File: src/rtl/tiny_cpu_pkg.sv
// Shared Tiny-CPU definitions: the default datapath width and the shifter FSM
// state encoding.
package tiny_cpu_pkg;

  localparam int DEFAULT_WIDTH = 8;

  typedef enum logic [1:0] {
    S_IDLE  = 2'd0,
    S_SHIFT = 2'd1,
    S_DONE  = 2'd2
  } state_t;

endpackage

File: src/rtl/shift_right_step.sv
// One-position right shift: the fill bit is the sign bit in arithmetic mode
// and zero otherwise. The bit that falls off the LSB end is returned as bit_out.
module shift_right_step
  import tiny_cpu_pkg::*;
#(
  parameter int WIDTH = DEFAULT_WIDTH
) (
  input  logic [WIDTH-1:0] data,
  input  logic             arith,
  output logic [WIDTH-1:0] shifted,
  output logic             bit_out
);

  assign shifted = {arith & data[WIDTH-1], data[WIDTH-1:1]};
  assign bit_out = data[0];

endmodule

File: src/rtl/shift_right_seq.sv
// Multi-cycle right shifter, one bit per clock, with a start/busy/done handshake.
// result/carry/zero are published only on entry to DONE and held otherwise.
module shift_right_seq
  import tiny_cpu_pkg::*;
#(
  parameter  int WIDTH = DEFAULT_WIDTH,
  localparam int AMT_W = $clog2(WIDTH)
) (
  input  logic             clk,
  input  logic             rst_n,
  input  logic             start,
  input  logic             arith,
  input  logic [WIDTH-1:0] data_in,
  input  logic [AMT_W-1:0] amount,
  output logic             busy,
  output logic             done,
  output logic [WIDTH-1:0] result,
  output logic             carry,
  output logic             zero
);

  state_t             state_reg, state_next;
  logic [WIDTH-1:0]   shift_reg, shift_next;
  logic [AMT_W-1:0]   cnt_reg, cnt_next;
  logic               mode_reg, mode_next;
  logic               out_bit_reg, out_bit_next;
  logic [WIDTH-1:0]   result_reg, result_next;
  logic               carry_reg, carry_next;
  logic               zero_reg, zero_next;
  logic               done_reg, done_next;

  logic [WIDTH-1:0]   step_value;
  logic               step_bit;

  shift_right_step #(
    .WIDTH (WIDTH)
  ) u_step (
    .data    (shift_reg),
    .arith   (mode_reg),
    .shifted (step_value),
    .bit_out (step_bit)
  );

  always_ff @(posedge clk) begin
    if (!rst_n) begin
      state_reg   <= S_IDLE;
      shift_reg   <= '0;
      cnt_reg     <= '0;
      mode_reg    <= 1'b0;
      out_bit_reg <= 1'b0;
      result_reg  <= '0;
      carry_reg   <= 1'b0;
      zero_reg    <= 1'b0;
      done_reg    <= 1'b0;
    end else begin
      state_reg   <= state_next;
      shift_reg   <= shift_next;
      cnt_reg     <= cnt_next;
      mode_reg    <= mode_next;
      out_bit_reg <= out_bit_next;
      result_reg  <= result_next;
      carry_reg   <= carry_next;
      zero_reg    <= zero_next;
      done_reg    <= done_next;
    end
  end

  always_comb begin
    state_next   = state_reg;
    shift_next   = shift_reg;
    cnt_next     = cnt_reg;
    mode_next    = mode_reg;
    out_bit_next = out_bit_reg;
    result_next  = result_reg;
    carry_next   = carry_reg;
    zero_next    = zero_reg;
    done_next    = 1'b0;

    case (state_reg)
      S_IDLE: begin
        if (start) begin
          shift_next   = data_in;
          cnt_next     = amount;
          mode_next    = arith;
          out_bit_next = 1'b0;
          state_next   = S_SHIFT;
        end
      end

      S_SHIFT: begin
        if (cnt_reg == '0) begin
          // Publish on the way into DONE so outputs change exactly with done.
          state_next  = S_DONE;
          done_next   = 1'b1;
          result_next = shift_reg;
          carry_next  = out_bit_reg;
          zero_next   = (shift_reg == '0);
        end else begin
          shift_next   = step_value;
          out_bit_next = step_bit;
          cnt_next     = cnt_reg - AMT_W'(1);
        end
      end

      S_DONE: begin
        state_next = S_IDLE;
      end

      default: begin
        state_next = S_IDLE;
      end
    endcase
  end

  assign busy   = (state_reg != S_IDLE);
  assign done   = done_reg;
  assign result = result_reg;
  assign carry  = carry_reg;
  assign zero   = zero_reg;

endmodule

File: config.mk
export PLATFORM = ihp-sg13g2
export DESIGN_NAME = shift_right_seq
export DESIGN_NICKNAME = d
export VERILOG_FILES = /design/src/rtl/tiny_cpu_pkg.sv /design/src/rtl/shift_right_step.sv /design/src/rtl/shift_right_seq.sv
export SDC_FILE = /design/constraint.sdc
export NUM_CORES = 1
export LEC_CHECK = 0
export ABC_AREA = 1
export BUFFER_PORTS_ARGS = -buffer_cell sg13g2_buf_2
export CAP_MARGIN = 20
export CORE_UTILIZATION = 49
export CTS_CLUSTER_SIZE = 8
export DETAILED_ROUTE_END_ITERATION = 8
export GPL_ROUTABILITY_DRIVEN = 0
export GPL_TIMING_DRIVEN = 1
export PLACE_DENSITY_LB_ADDON = 0.15
export REMOVE_ABC_BUFFERS = 1
export SETUP_SLACK_MARGIN = 0.02
export SLEW_MARGIN = 25
export SYNTH_ARGS = -nofsm -noshare
export SYNTH_HDL_FRONTEND = slang
export SYNTH_SLANG_ARGS = --single-unit
File: constraint.sdc
create_clock -name clk -period 0.85 [get_ports clk]
set_input_delay 0.085 -clock clk [delete_from_list [all_inputs] [get_ports clk]]
set_output_delay 0.085 -clock clk [all_outputs]
set_load 0.01 [all_outputs]
==> metrics, run 1 <==
critical path launch point type flip-flop; area post-placement 0.002834 mm²; multi-input logic area 905.4 µm²; slew margin rel. 0.9436; Setup Skew 0.01720 ns; Pleak 0.08740 µW; synthesized area per cell 14.87 µm²; RSZ-0062 raised after global routing true; Post-Layout Inst Area 0.003135 mm²; final HPWL from detailed placement 3.192 mm; FF+latch count, synth 26; DR vias 1148; maximum VDD drop 20810 µV; initial antenna violation count 0; post-layout min period 0.9369 ns; Final setup viols 24; clock slew at reported path FFs 0.09 ns; buffers added on ports 26; Reg2Reg Launch Point cnt_reg[1]; register area 0.001276 mm²; CTS Buffer Depth 2; max-fanout violation count 0; tap cells 0; Die Y 102.9 µm; Critical Path AT 1.04 ns; crit path to shift_reg[6]; clock sink total 26; Final Hold Fails 0; Worst EP required 0.95 ns; Hold Crit Depth 3; crit path kind flip-flop to flip-flop; fraction of layout cells with a size suffix above 1 0.3120; area leader, netlist dfrbpq_1; Syn Inst Count 152; Worst path slowest cell dfrbpq_1; # nets final 249; Yosys warning count 1; final antenna-violating net count 0; Core Util, Final 0.7261; r2r setup slk -0.09 ns; core box area 0.004318 mm²; Clock Latency Late Sink 0.22 ns; Seq/Total Area, Yosys 0.5634; Initial Utilization 0.5235; Num CTS Buffers 5; Worst Slack Setup Final -0.08691 ns; Max Cap Viol 0; top cell type's share of synthesized area 0.5634; DRC viols 0; Top delay family on crit path simple AND/OR/NAND/NOR gates; routed len/inst 19.33 µm; power per standard cell area 852.5 mW/mm²; Area Overhead vs Synth 38.68%; reg2reg path depth 8; TritonRoute pass-1 iters 4; gr ovfl total 0; Setup crit start cnt_reg[1]; CP most frequent cell nand2_1; clock root buffer buf_2; CP peak stage delay 0.21 ns; Slew @ Worst Pin 0.1414 ns; synthesized cell area 0.002261 mm²; RR Endpoint shift_reg[6]; # diodes 0; IO Pins 27; fmax 1067 MHz; Cell variety after synth 17; row count 17; Hold Crit Class input port to flip-flop; final slew viol count 0; Filler cells 228; mean number of vias per cell 4.906; Total GRT Usage 0.06403; largest cells by area after synthesis dfrbpq_1 (56%), nand2_1 (15%), o21ai_1 (7.6%); Tot Pwr 2673 µW; crit end category flip-flop; status finished, violations left; initial drt markers 69; number of global-route vias before repair 1171; Max FO, Critical Path 8; largest net degree at the start of global routing 9; htree depth 2; DRT Wirelength 4.523 mm; failing checks negative setup slack; die width 102.9 µm; Bufs and invs on worst path 1; Final period util 1.102; first-pass GRT wire length 7.286 mm; instance count on the critical path 8; Die Area 0.01059 mm²; sequence of cells on the critical path nor2_2 -> nand2_1 -> nand2_2 -> nand2_1 -> nor2_2 -> buf_8 -> nand2_1 -> nand2_2; CTS tree built
## cell usage after synthesis
library cell,instances
inv_2,2
o21ai_1,19
a21oi_1,3
nand2_2,2
buf_2,4
nor3_1,1
tiehi,1
nor2_2,1
inv_1,16
dfrbpq_1,26
xor2_1,1
a21oi_2,1
inv_4,1
buf_1,1
nand2_1,47
nor2_1,13
nand3_1,13
## cells by family after synthesis
group	share of synthesized area
compound gates	0.09470
other cells	0.003210
simple gates	0.2632
flops	0.5634
buf+inv	0.06902
xor+xnor	0.006421
## cell usage in the layout (no fill, tap or decap), drive strengths merged
master / n
nor2: 14
xor2: 1
o21ai: 19
nor3: 1
dfrbpq: 26
inv: 21
nand2: 49
buf: 60
nand3: 13
a21oi: 4
tiehi: 26
## metrics by stage
stage / std cells / hold WS [ns] / TNS, ns / setup WS [ns]
final: 234 / 0.08825 / -1.560 / -0.08691
after global placement: 217 / 0.2794 / -0.1864 / -0.03771
after floorplan: 172 / 0.1721 / -3.460 / -0.2203
after detailed placement: 217 / 0.2838 / -1.523 / -0.1162
after global routing: 234 / 0.07789 / -3.679 / -0.1901
after CTS: 230 / 0.07896 / -1.523 / -0.09187
## metal layers
metal / share of wire / wire length [µm] / GRT usage / vias to the layer above
Metal5: 0 / 0 / 0 / -
Metal4: 0.021 / 94 / 0 / 0
Metal1: - / - / - / 633
Metal2: 0.58 / 2618 / 0.1780 / 498
Metal3: 0.40 / 1810 / 0.09004 / 17
## what timing repair did
action / CTS / global route
endpoints found under the setup margin: 25 / 26
gates resized for setup: 25 / 6
pin swaps: 9 / 5
setup buffers: 7 / 4
hold buffers: 0 / 0
## worst min-delay path by stage
stage | startpoint | endpoint | slack, ns
floorplan | rst_n | carry | 0.17
global placement | carry | carry | 0.28
detailed placement | shift_reg[1] | shift_reg[1] | 0.28
CTS | arith | mode_reg | 0.08
global route | arith | mode_reg | 0.08
finish | rst_n | mode_reg | 0.09
## worst register-to-register path: stages, from the launching register on
cell	delay (ns)
dfrbpq_1	0.21
nor2_2	0.09
nand2_1	0.08
nand2_2	0.06
nand2_1	0.07
nor2_2	0.09
buf_8	0.10
nand2_1	0.07
nand2_2	0.04
## cell type report
type,instances,share of cell area
Inverter,19,0.03588
Timing Repair Buffer,55,0.1904
Tie cell,26,0.06019
Sequential cell,26,0.4068
Multi-Input combinational cell,101,0.2888
Clock buffer,5,0.01447
Clock inverter,2,0.003472
## power by group
group	switching [µW]	internal (µW)
combinational	264	226
sequential	35.5	1760
clock	260	126
total	559	2110
No activity file was read; power rests on OpenSTA's default activity.
==> run 2: changes to the inputs <==
PLACE_DENSITY = 0.77   (was default)
PLACE_DENSITY_LB_ADDON = default   (was 0.15)
==> metrics, run 2 (synthesized netlist as in run 1, its figures left out) <==
Pleak 0.09359 µW (+7.1%); Clock Latency Late Sink 0.21 ns (about the same); slew margin rel. 0.9194 (-0.02419); row count 17 (unchanged); status finished, violations left; htree depth 2 (unchanged); Final period util 1.089 (-0.01291); Area Overhead vs Synth 38.12%; initial drt markers 67 (-2.9%); Setup Skew 0.007643 ns (-0.009555 ns); routed len/inst 19.55 µm (+1.1%); Pint 2116 µW (+0.13%); crit end category flip-flop; post-layout min period 0.9259 ns (-0.01098 ns); # nets final 244 (-2.0%); clock root buffer buf_2; failing checks negative setup slack; IO Pins 27 (unchanged); Critical Path AT 1.03 ns (about the same); tap cells 0 (unchanged); gr ovfl total 0 (unchanged); fin cells 229 (-2.1%); commonest cells after routing, fill and taps aside buf_2 (32), nand2_1 (27), tiehi (26); fmax 1080 MHz (+1.2%); Max Cap Viol 0 (unchanged); first-pass GRT wire length 7.156 mm (-1.8%); DRT Wirelength 4.476 mm (-1.0%); die width 102.9 µm (unchanged); final antenna-violating net count 0 (unchanged); critical path launch point type flip-flop; DRC viols 0 (unchanged); initial antenna violation count 0 (unchanged); Worst path slowest cell dfrbpq_2; Tot Pwr 2673 µW (about the same); WL Metal4 56 µm (-40%); Die Y 102.9 µm (unchanged); core box area 0.004318 mm² (unchanged); Worst Slack Setup Final -0.07594 ns (+0.01098 ns); CTS tree built; CP most frequent cell nand2_2; # diodes 0 (unchanged); dpl cells 217 (unchanged); Total GRT Usage 0.06225 (-0.001773); Comb pwr share 0.182 (about the same); Top delay family on crit path buffers and inverters; WL Metal3 1.815 mm (+0.28%); sequence of cells on the critical path inv_4 -> nor2_2 -> buf_8 -> nand2_2 -> a21oi_2 -> buf_8 -> nand2_2 -> nand2_2; TritonRoute pass-1 iters 4 (unchanged); Num CTS Buffers 5 (unchanged); most common cell after layout, fill and taps aside buf_2; clock slew at reported path FFs 0.08 ns (about the same); crit path kind flip-flop to flip-flop; Max FO, Critical Path 5 (-3); CP peak stage delay 0.21 ns (about the same); Slew @ Worst Pin 0.2021 ns (+0.06064 ns); switching fraction of total power 0.2083 (-0.0008647); fraction of layout cells with a size suffix above 1 0.3362 (+0.02428); final slew viol count 0 (unchanged); largest net degree at the start of global routing 9 (unchanged); Worst EP required 0.95 ns (about the same); Initial Utilization 0.5235 (unchanged); max-fanout violation count 0 (unchanged); Final setup viols 22 (-8.3%); buffers added on ports 26 (unchanged); DR vias 1129 (-1.7%); Bufs and invs on worst path 3 (+2); Final Hold Fails 0 (unchanged); maximum VDD drop 7699 µV (-63%); final HPWL from detailed placement 3.231 mm (+1.2%); Clk network pwr share 0.144 (about the same); power per standard cell area 856.1 mW/mm² (+0.43%); Metal2 Wirelength 2.603 mm (-0.57%); clock sink total 26 (unchanged); Sw Pwr 556.9 µW (-0.39%); Die Area 0.01059 mm² (unchanged); Hold Crit Class input port to flip-flop; RSZ-0062 raised after global routing true; top sig layer Metal4; Filler cells 210 (-7.9%); number of global-route vias before repair 1170 (-0.085%); CTS Buffer Depth 2 (unchanged); part of the power in registers 0.675 (+0.002); mean number of vias per cell 4.930 (+0.49%)
run 2: changes by cell type in the layout (fill, tap and decap cells not counted):
cell,delta
nor3_2,-1
buf_2,-2
buf_1,-4
buf_8,+1
nand2_2,+4
dfrbpq_1,-2
nor3_1,+1
dfrbpq_2,+2
nand2_1,-4
run 2: power by group through the flow:
stage | registers, µW | logic, µW | clock network, µW
finish | 1800 | 486 | 384
global route | 1800 | 538 | 442
CTS | 1800 | 432 | 393
detailed placement | 1830 | 373 | 0
global placement | 1830 | 360 | 0
floorplan | 1830 | 191 | 0
run 2: final cells by class:
| type | instances | area, µm² | area share |
|---|---|---|---|
| Sequential cell | 26 | 1279 | 0.4096 |
| Tie cell | 26 | 188.7 | 0.06043 |
| Multi-Input combinational cell | 101 | 912.6 | 0.2923 |
| Clock inverter | 2 | 10.89 | 0.003486 |
| Inverter | 19 | 112.5 | 0.03603 |
| Timing Repair Buffer | 50 | 573.4 | 0.1836 |
| Clock buffer | 5 | 45.36 | 0.01453 |
run 2: repair_timing:
item                                    4_1_cts  5_1_grt
setup buffers                                 6        0
endpoints found under the setup margin       22       26
hold buffers                                  0        0
pin swaps                                     4        3
cloned                                        0        0
resized for setup                            17       20
run 2: final timing paths:
| path | slack, ns | start | end | cells after the start |
|---|---|---|---|---|
| worst max-delay path | -0.08 | state_reg[0] | cnt_reg[0] | 8 |
| worst min-delay path | 0.07 | rst_n | mode_reg | 3 |
| worst max register to register | -0.08 | state_reg[0] | cnt_reg[0] | 8 |
| worst min register to register | 0.31 | shift_reg[3] | shift_reg[3] | 2 |
run 2: worst register-to-register path, delay by kind of cell, from the launching register on:
kind                   cells  stage delay (ns)
buffers and inverters      3             0.25
AND/OR/NAND/NOR            4             0.25
flip-flops                 1             0.21
AO/OA/AOI/OAI              1             0.12
run 2: metal layers:
layer,up-vias,track usage
Metal1,624,-
Metal2,489,0.1642
Metal3,16,0.09413
Metal4,0,0
Metal5,-,0
run 2: through the flow:
| stage | setup TNS [ns] | area (µm²) | setup slack, ns | util | hold slack [ns] |
|---|---|---|---|---|---|
| floorplan | -3.460 | 2399 | -0.2203 | - | 0.1721 |
| global placement | -0.2619 | 2840 | -0.02385 | 0.6576 | 0.2747 |
| detailed placement | -0.7086 | 2840 | -0.05904 | 0.6576 | 0.2784 |
| CTS | -0.7186 | 3028 | -0.05234 | 0.7013 | 0.05885 |
| global route | -2.271 | 3123 | -0.1415 | 0.7231 | 0.04568 |
| finish | -1.139 | 3123 | -0.07594 | 0.7231 | 0.06800 |
==> run 3: changes to the inputs <==
CORE_UTILIZATION = 51   (was 49)
PLACE_DENSITY = 0.76   (was 0.77)
clock period = 1.01 ns   (was 0.85 ns; I/O delays follow)
==> metrics, run 3 (synthesized netlist as in run 1, its figures left out) <==
status complete, no violations; Core Util, Final 0.6675 (-0.05559); Die Y 101.6 µm (-1.3%); crit end category flip-flop; Final period util 0.9360 (-0.1533); Final Hold Fails 0 (unchanged); hold_buf cts 0 (unchanged); Reg2Reg Launch Point state_reg[0]; final slew viol count 0 (unchanged); reg2reg path depth 8 (unchanged); buffers added on ports 26 (unchanged); Filler cells 238 (+13%); DR vias 1074 (-4.9%); fmax 1058 MHz (-2.1%); Total GRT Usage 0.05797 (-0.004281); crit path kind flip-flop to flip-flop; Worst EP required 1.11 ns (+0.16 ns); Setup Skew 0.01161 ns (+0.003969 ns); RSZ-0062 raised after global routing true; CTS Buffer Depth 2 (unchanged); clock root buffer buf_2; clock slew at reported path FFs 0.08 ns (about the same); fraction of layout cells with a size suffix above 1 0.2466 (-0.08967); routed len/inst 18.65 µm (-4.6%); area post-placement 0.002736 mm² (-3.6%); Max Cap Viol 0 (unchanged); IO Pins 27 (unchanged); first-pass GRT wire length 6.573 mm (-8.1%); Initial Utilization 0.5311 (+0.007587); power per standard cell area 751.3 mW/mm² (-12%); initial antenna violation count 0 (unchanged); initial drt markers 44 (-34%); final HPWL from detailed placement 3.270 mm (+1.2%); number of global-route vias before repair 1084 (-7.4%); # diodes 0 (unchanged); htree depth 2 (unchanged); Max FO, Critical Path 7 (+2); die width 101.6 µm (-1.3%); critical path launch point type flip-flop; largest net degree at the start of global routing 9 (unchanged); Slew @ Worst Pin 0.1810 ns (-0.02105 ns); final antenna-violating net count 0 (unchanged); Area Overhead vs Synth 25.68%; Final setup viols 0 (-100%); RR Endpoint shift_reg[4]; Critical Path AT 1.05 ns (+0.02 ns); gr ovfl total 0 (unchanged); row count 17 (unchanged); core box area 0.004257 mm² (-1.4%); tap cells 0 (unchanged); post-layout min period 0.9454 ns (+0.01943 ns); Pleak 0.09854 µW (+5.3%); Worst Slack Setup Final 0.06463 ns (+0.1406 ns); crit path to shift_reg[4]; Die Area 0.01032 mm² (-2.6%); DRC viols 0 (unchanged); slew margin rel. 0.9278 (+0.008394); Clock Latency Late Sink 0.21 ns (about the same); Hold Crit Class input port to flip-flop; TritonRoute pass-1 iters 4 (unchanged); max-fanout violation count 0 (unchanged); maximum VDD drop 9795 µV (+27%); Setup crit start state_reg[0]; WHS 0.08591 ns (+0.01791 ns); CTS tree built; r2r setup slk 0.06 ns (+0.14 ns); Setup TNS 0 ns (+1.139 ns); Num CTS Buffers 5 (unchanged); # nets final 234 (-4.1%); mean number of vias per cell 4.904 (-0.53%); clock sink total 26 (unchanged); most common cell after layout, fill and taps aside nand2_1; Post-Layout Inst Area 0.002841 mm² (-9.0%); Setup WS pre-CTS 0.06700 ns (+0.1260 ns); DRT Wirelength 4.085 mm (-8.7%); commonest cells after routing, fill and taps aside nand2_1 (47), buf_2 (39), tiehi (26)
[run 3: worst min path at each step]
stage                     cells past startpoint  slack [ns]   endpoint       from
final                                         3        0.09   mode_reg      rst_n
after global placement                        2        0.28  result[2]  result[2]
after global routing                          3        0.07   mode_reg      rst_n
after detailed placement                      2        0.28      carry      carry
after CTS                                     3        0.07   mode_reg      rst_n
after floorplan                               2        0.19      carry      rst_n
[run 3: per-stage QoR]
step / total power (µW) / std cells
finish: 2135 / 219
global route: 2214 / 219
CTS: 2128 / 217
detailed placement: 1817 / 210
global placement: 1805 / 210
floorplan: 1701 / 172
[run 3: where the power goes]
group | total (µW) | switching [µW] | internal [µW]
Clock | 325 | 219 | 106
Combinational | 292 | 175 | 117
Sequential | 1520 | 33.2 | 1480
Total | 2130 | 427 | 1710
[run 3: cell type report]
class | instances | area [µm²] | area share
Tie cell | 26 | 188.7 | 0.06641
Sequential cell | 26 | 1279 | 0.4502
Timing Repair Buffer | 40 | 373.8 | 0.1315
Multi-Input combinational cell | 101 | 831.0 | 0.2925
Inverter | 19 | 112.5 | 0.03959
Clock buffer | 5 | 45.36 | 0.01596
Clock inverter | 2 | 10.89 | 0.003831
[run 3: repair_timing]
action                                  in CTS  in global routing
resized for setup                            1                 11
endpoints found under the setup margin       1                 17
setup buffers                                0                  2
pin swaps                                    0                  3
[run 3: per-layer routing]
| metal | share of wire | up-vias | wire [µm] | track usage |
|---|---|---|---|---|
| Metal5 | 0 | - | 0 | 0 |
| Metal4 | 0.0051 | 0 | 21 | 0 |
| Metal3 | 0.43 | 12 | 1738 | 0.08706 |
| Metal2 | 0.57 | 461 | 2325 | 0.1541 |
| Metal1 | - | 601 | - | - |
[run 3: worst max-delay path, cell delays in order (launching register included)]
cell and delay [ns]:
dfrbpq_2 0.22, inv_4 0.03, nor2_2 0.06, buf_2 0.10
inv_2 0.06, buf_2 0.11, o21ai_1 0.13, nand2_1 0.09
nand2_1 0.04
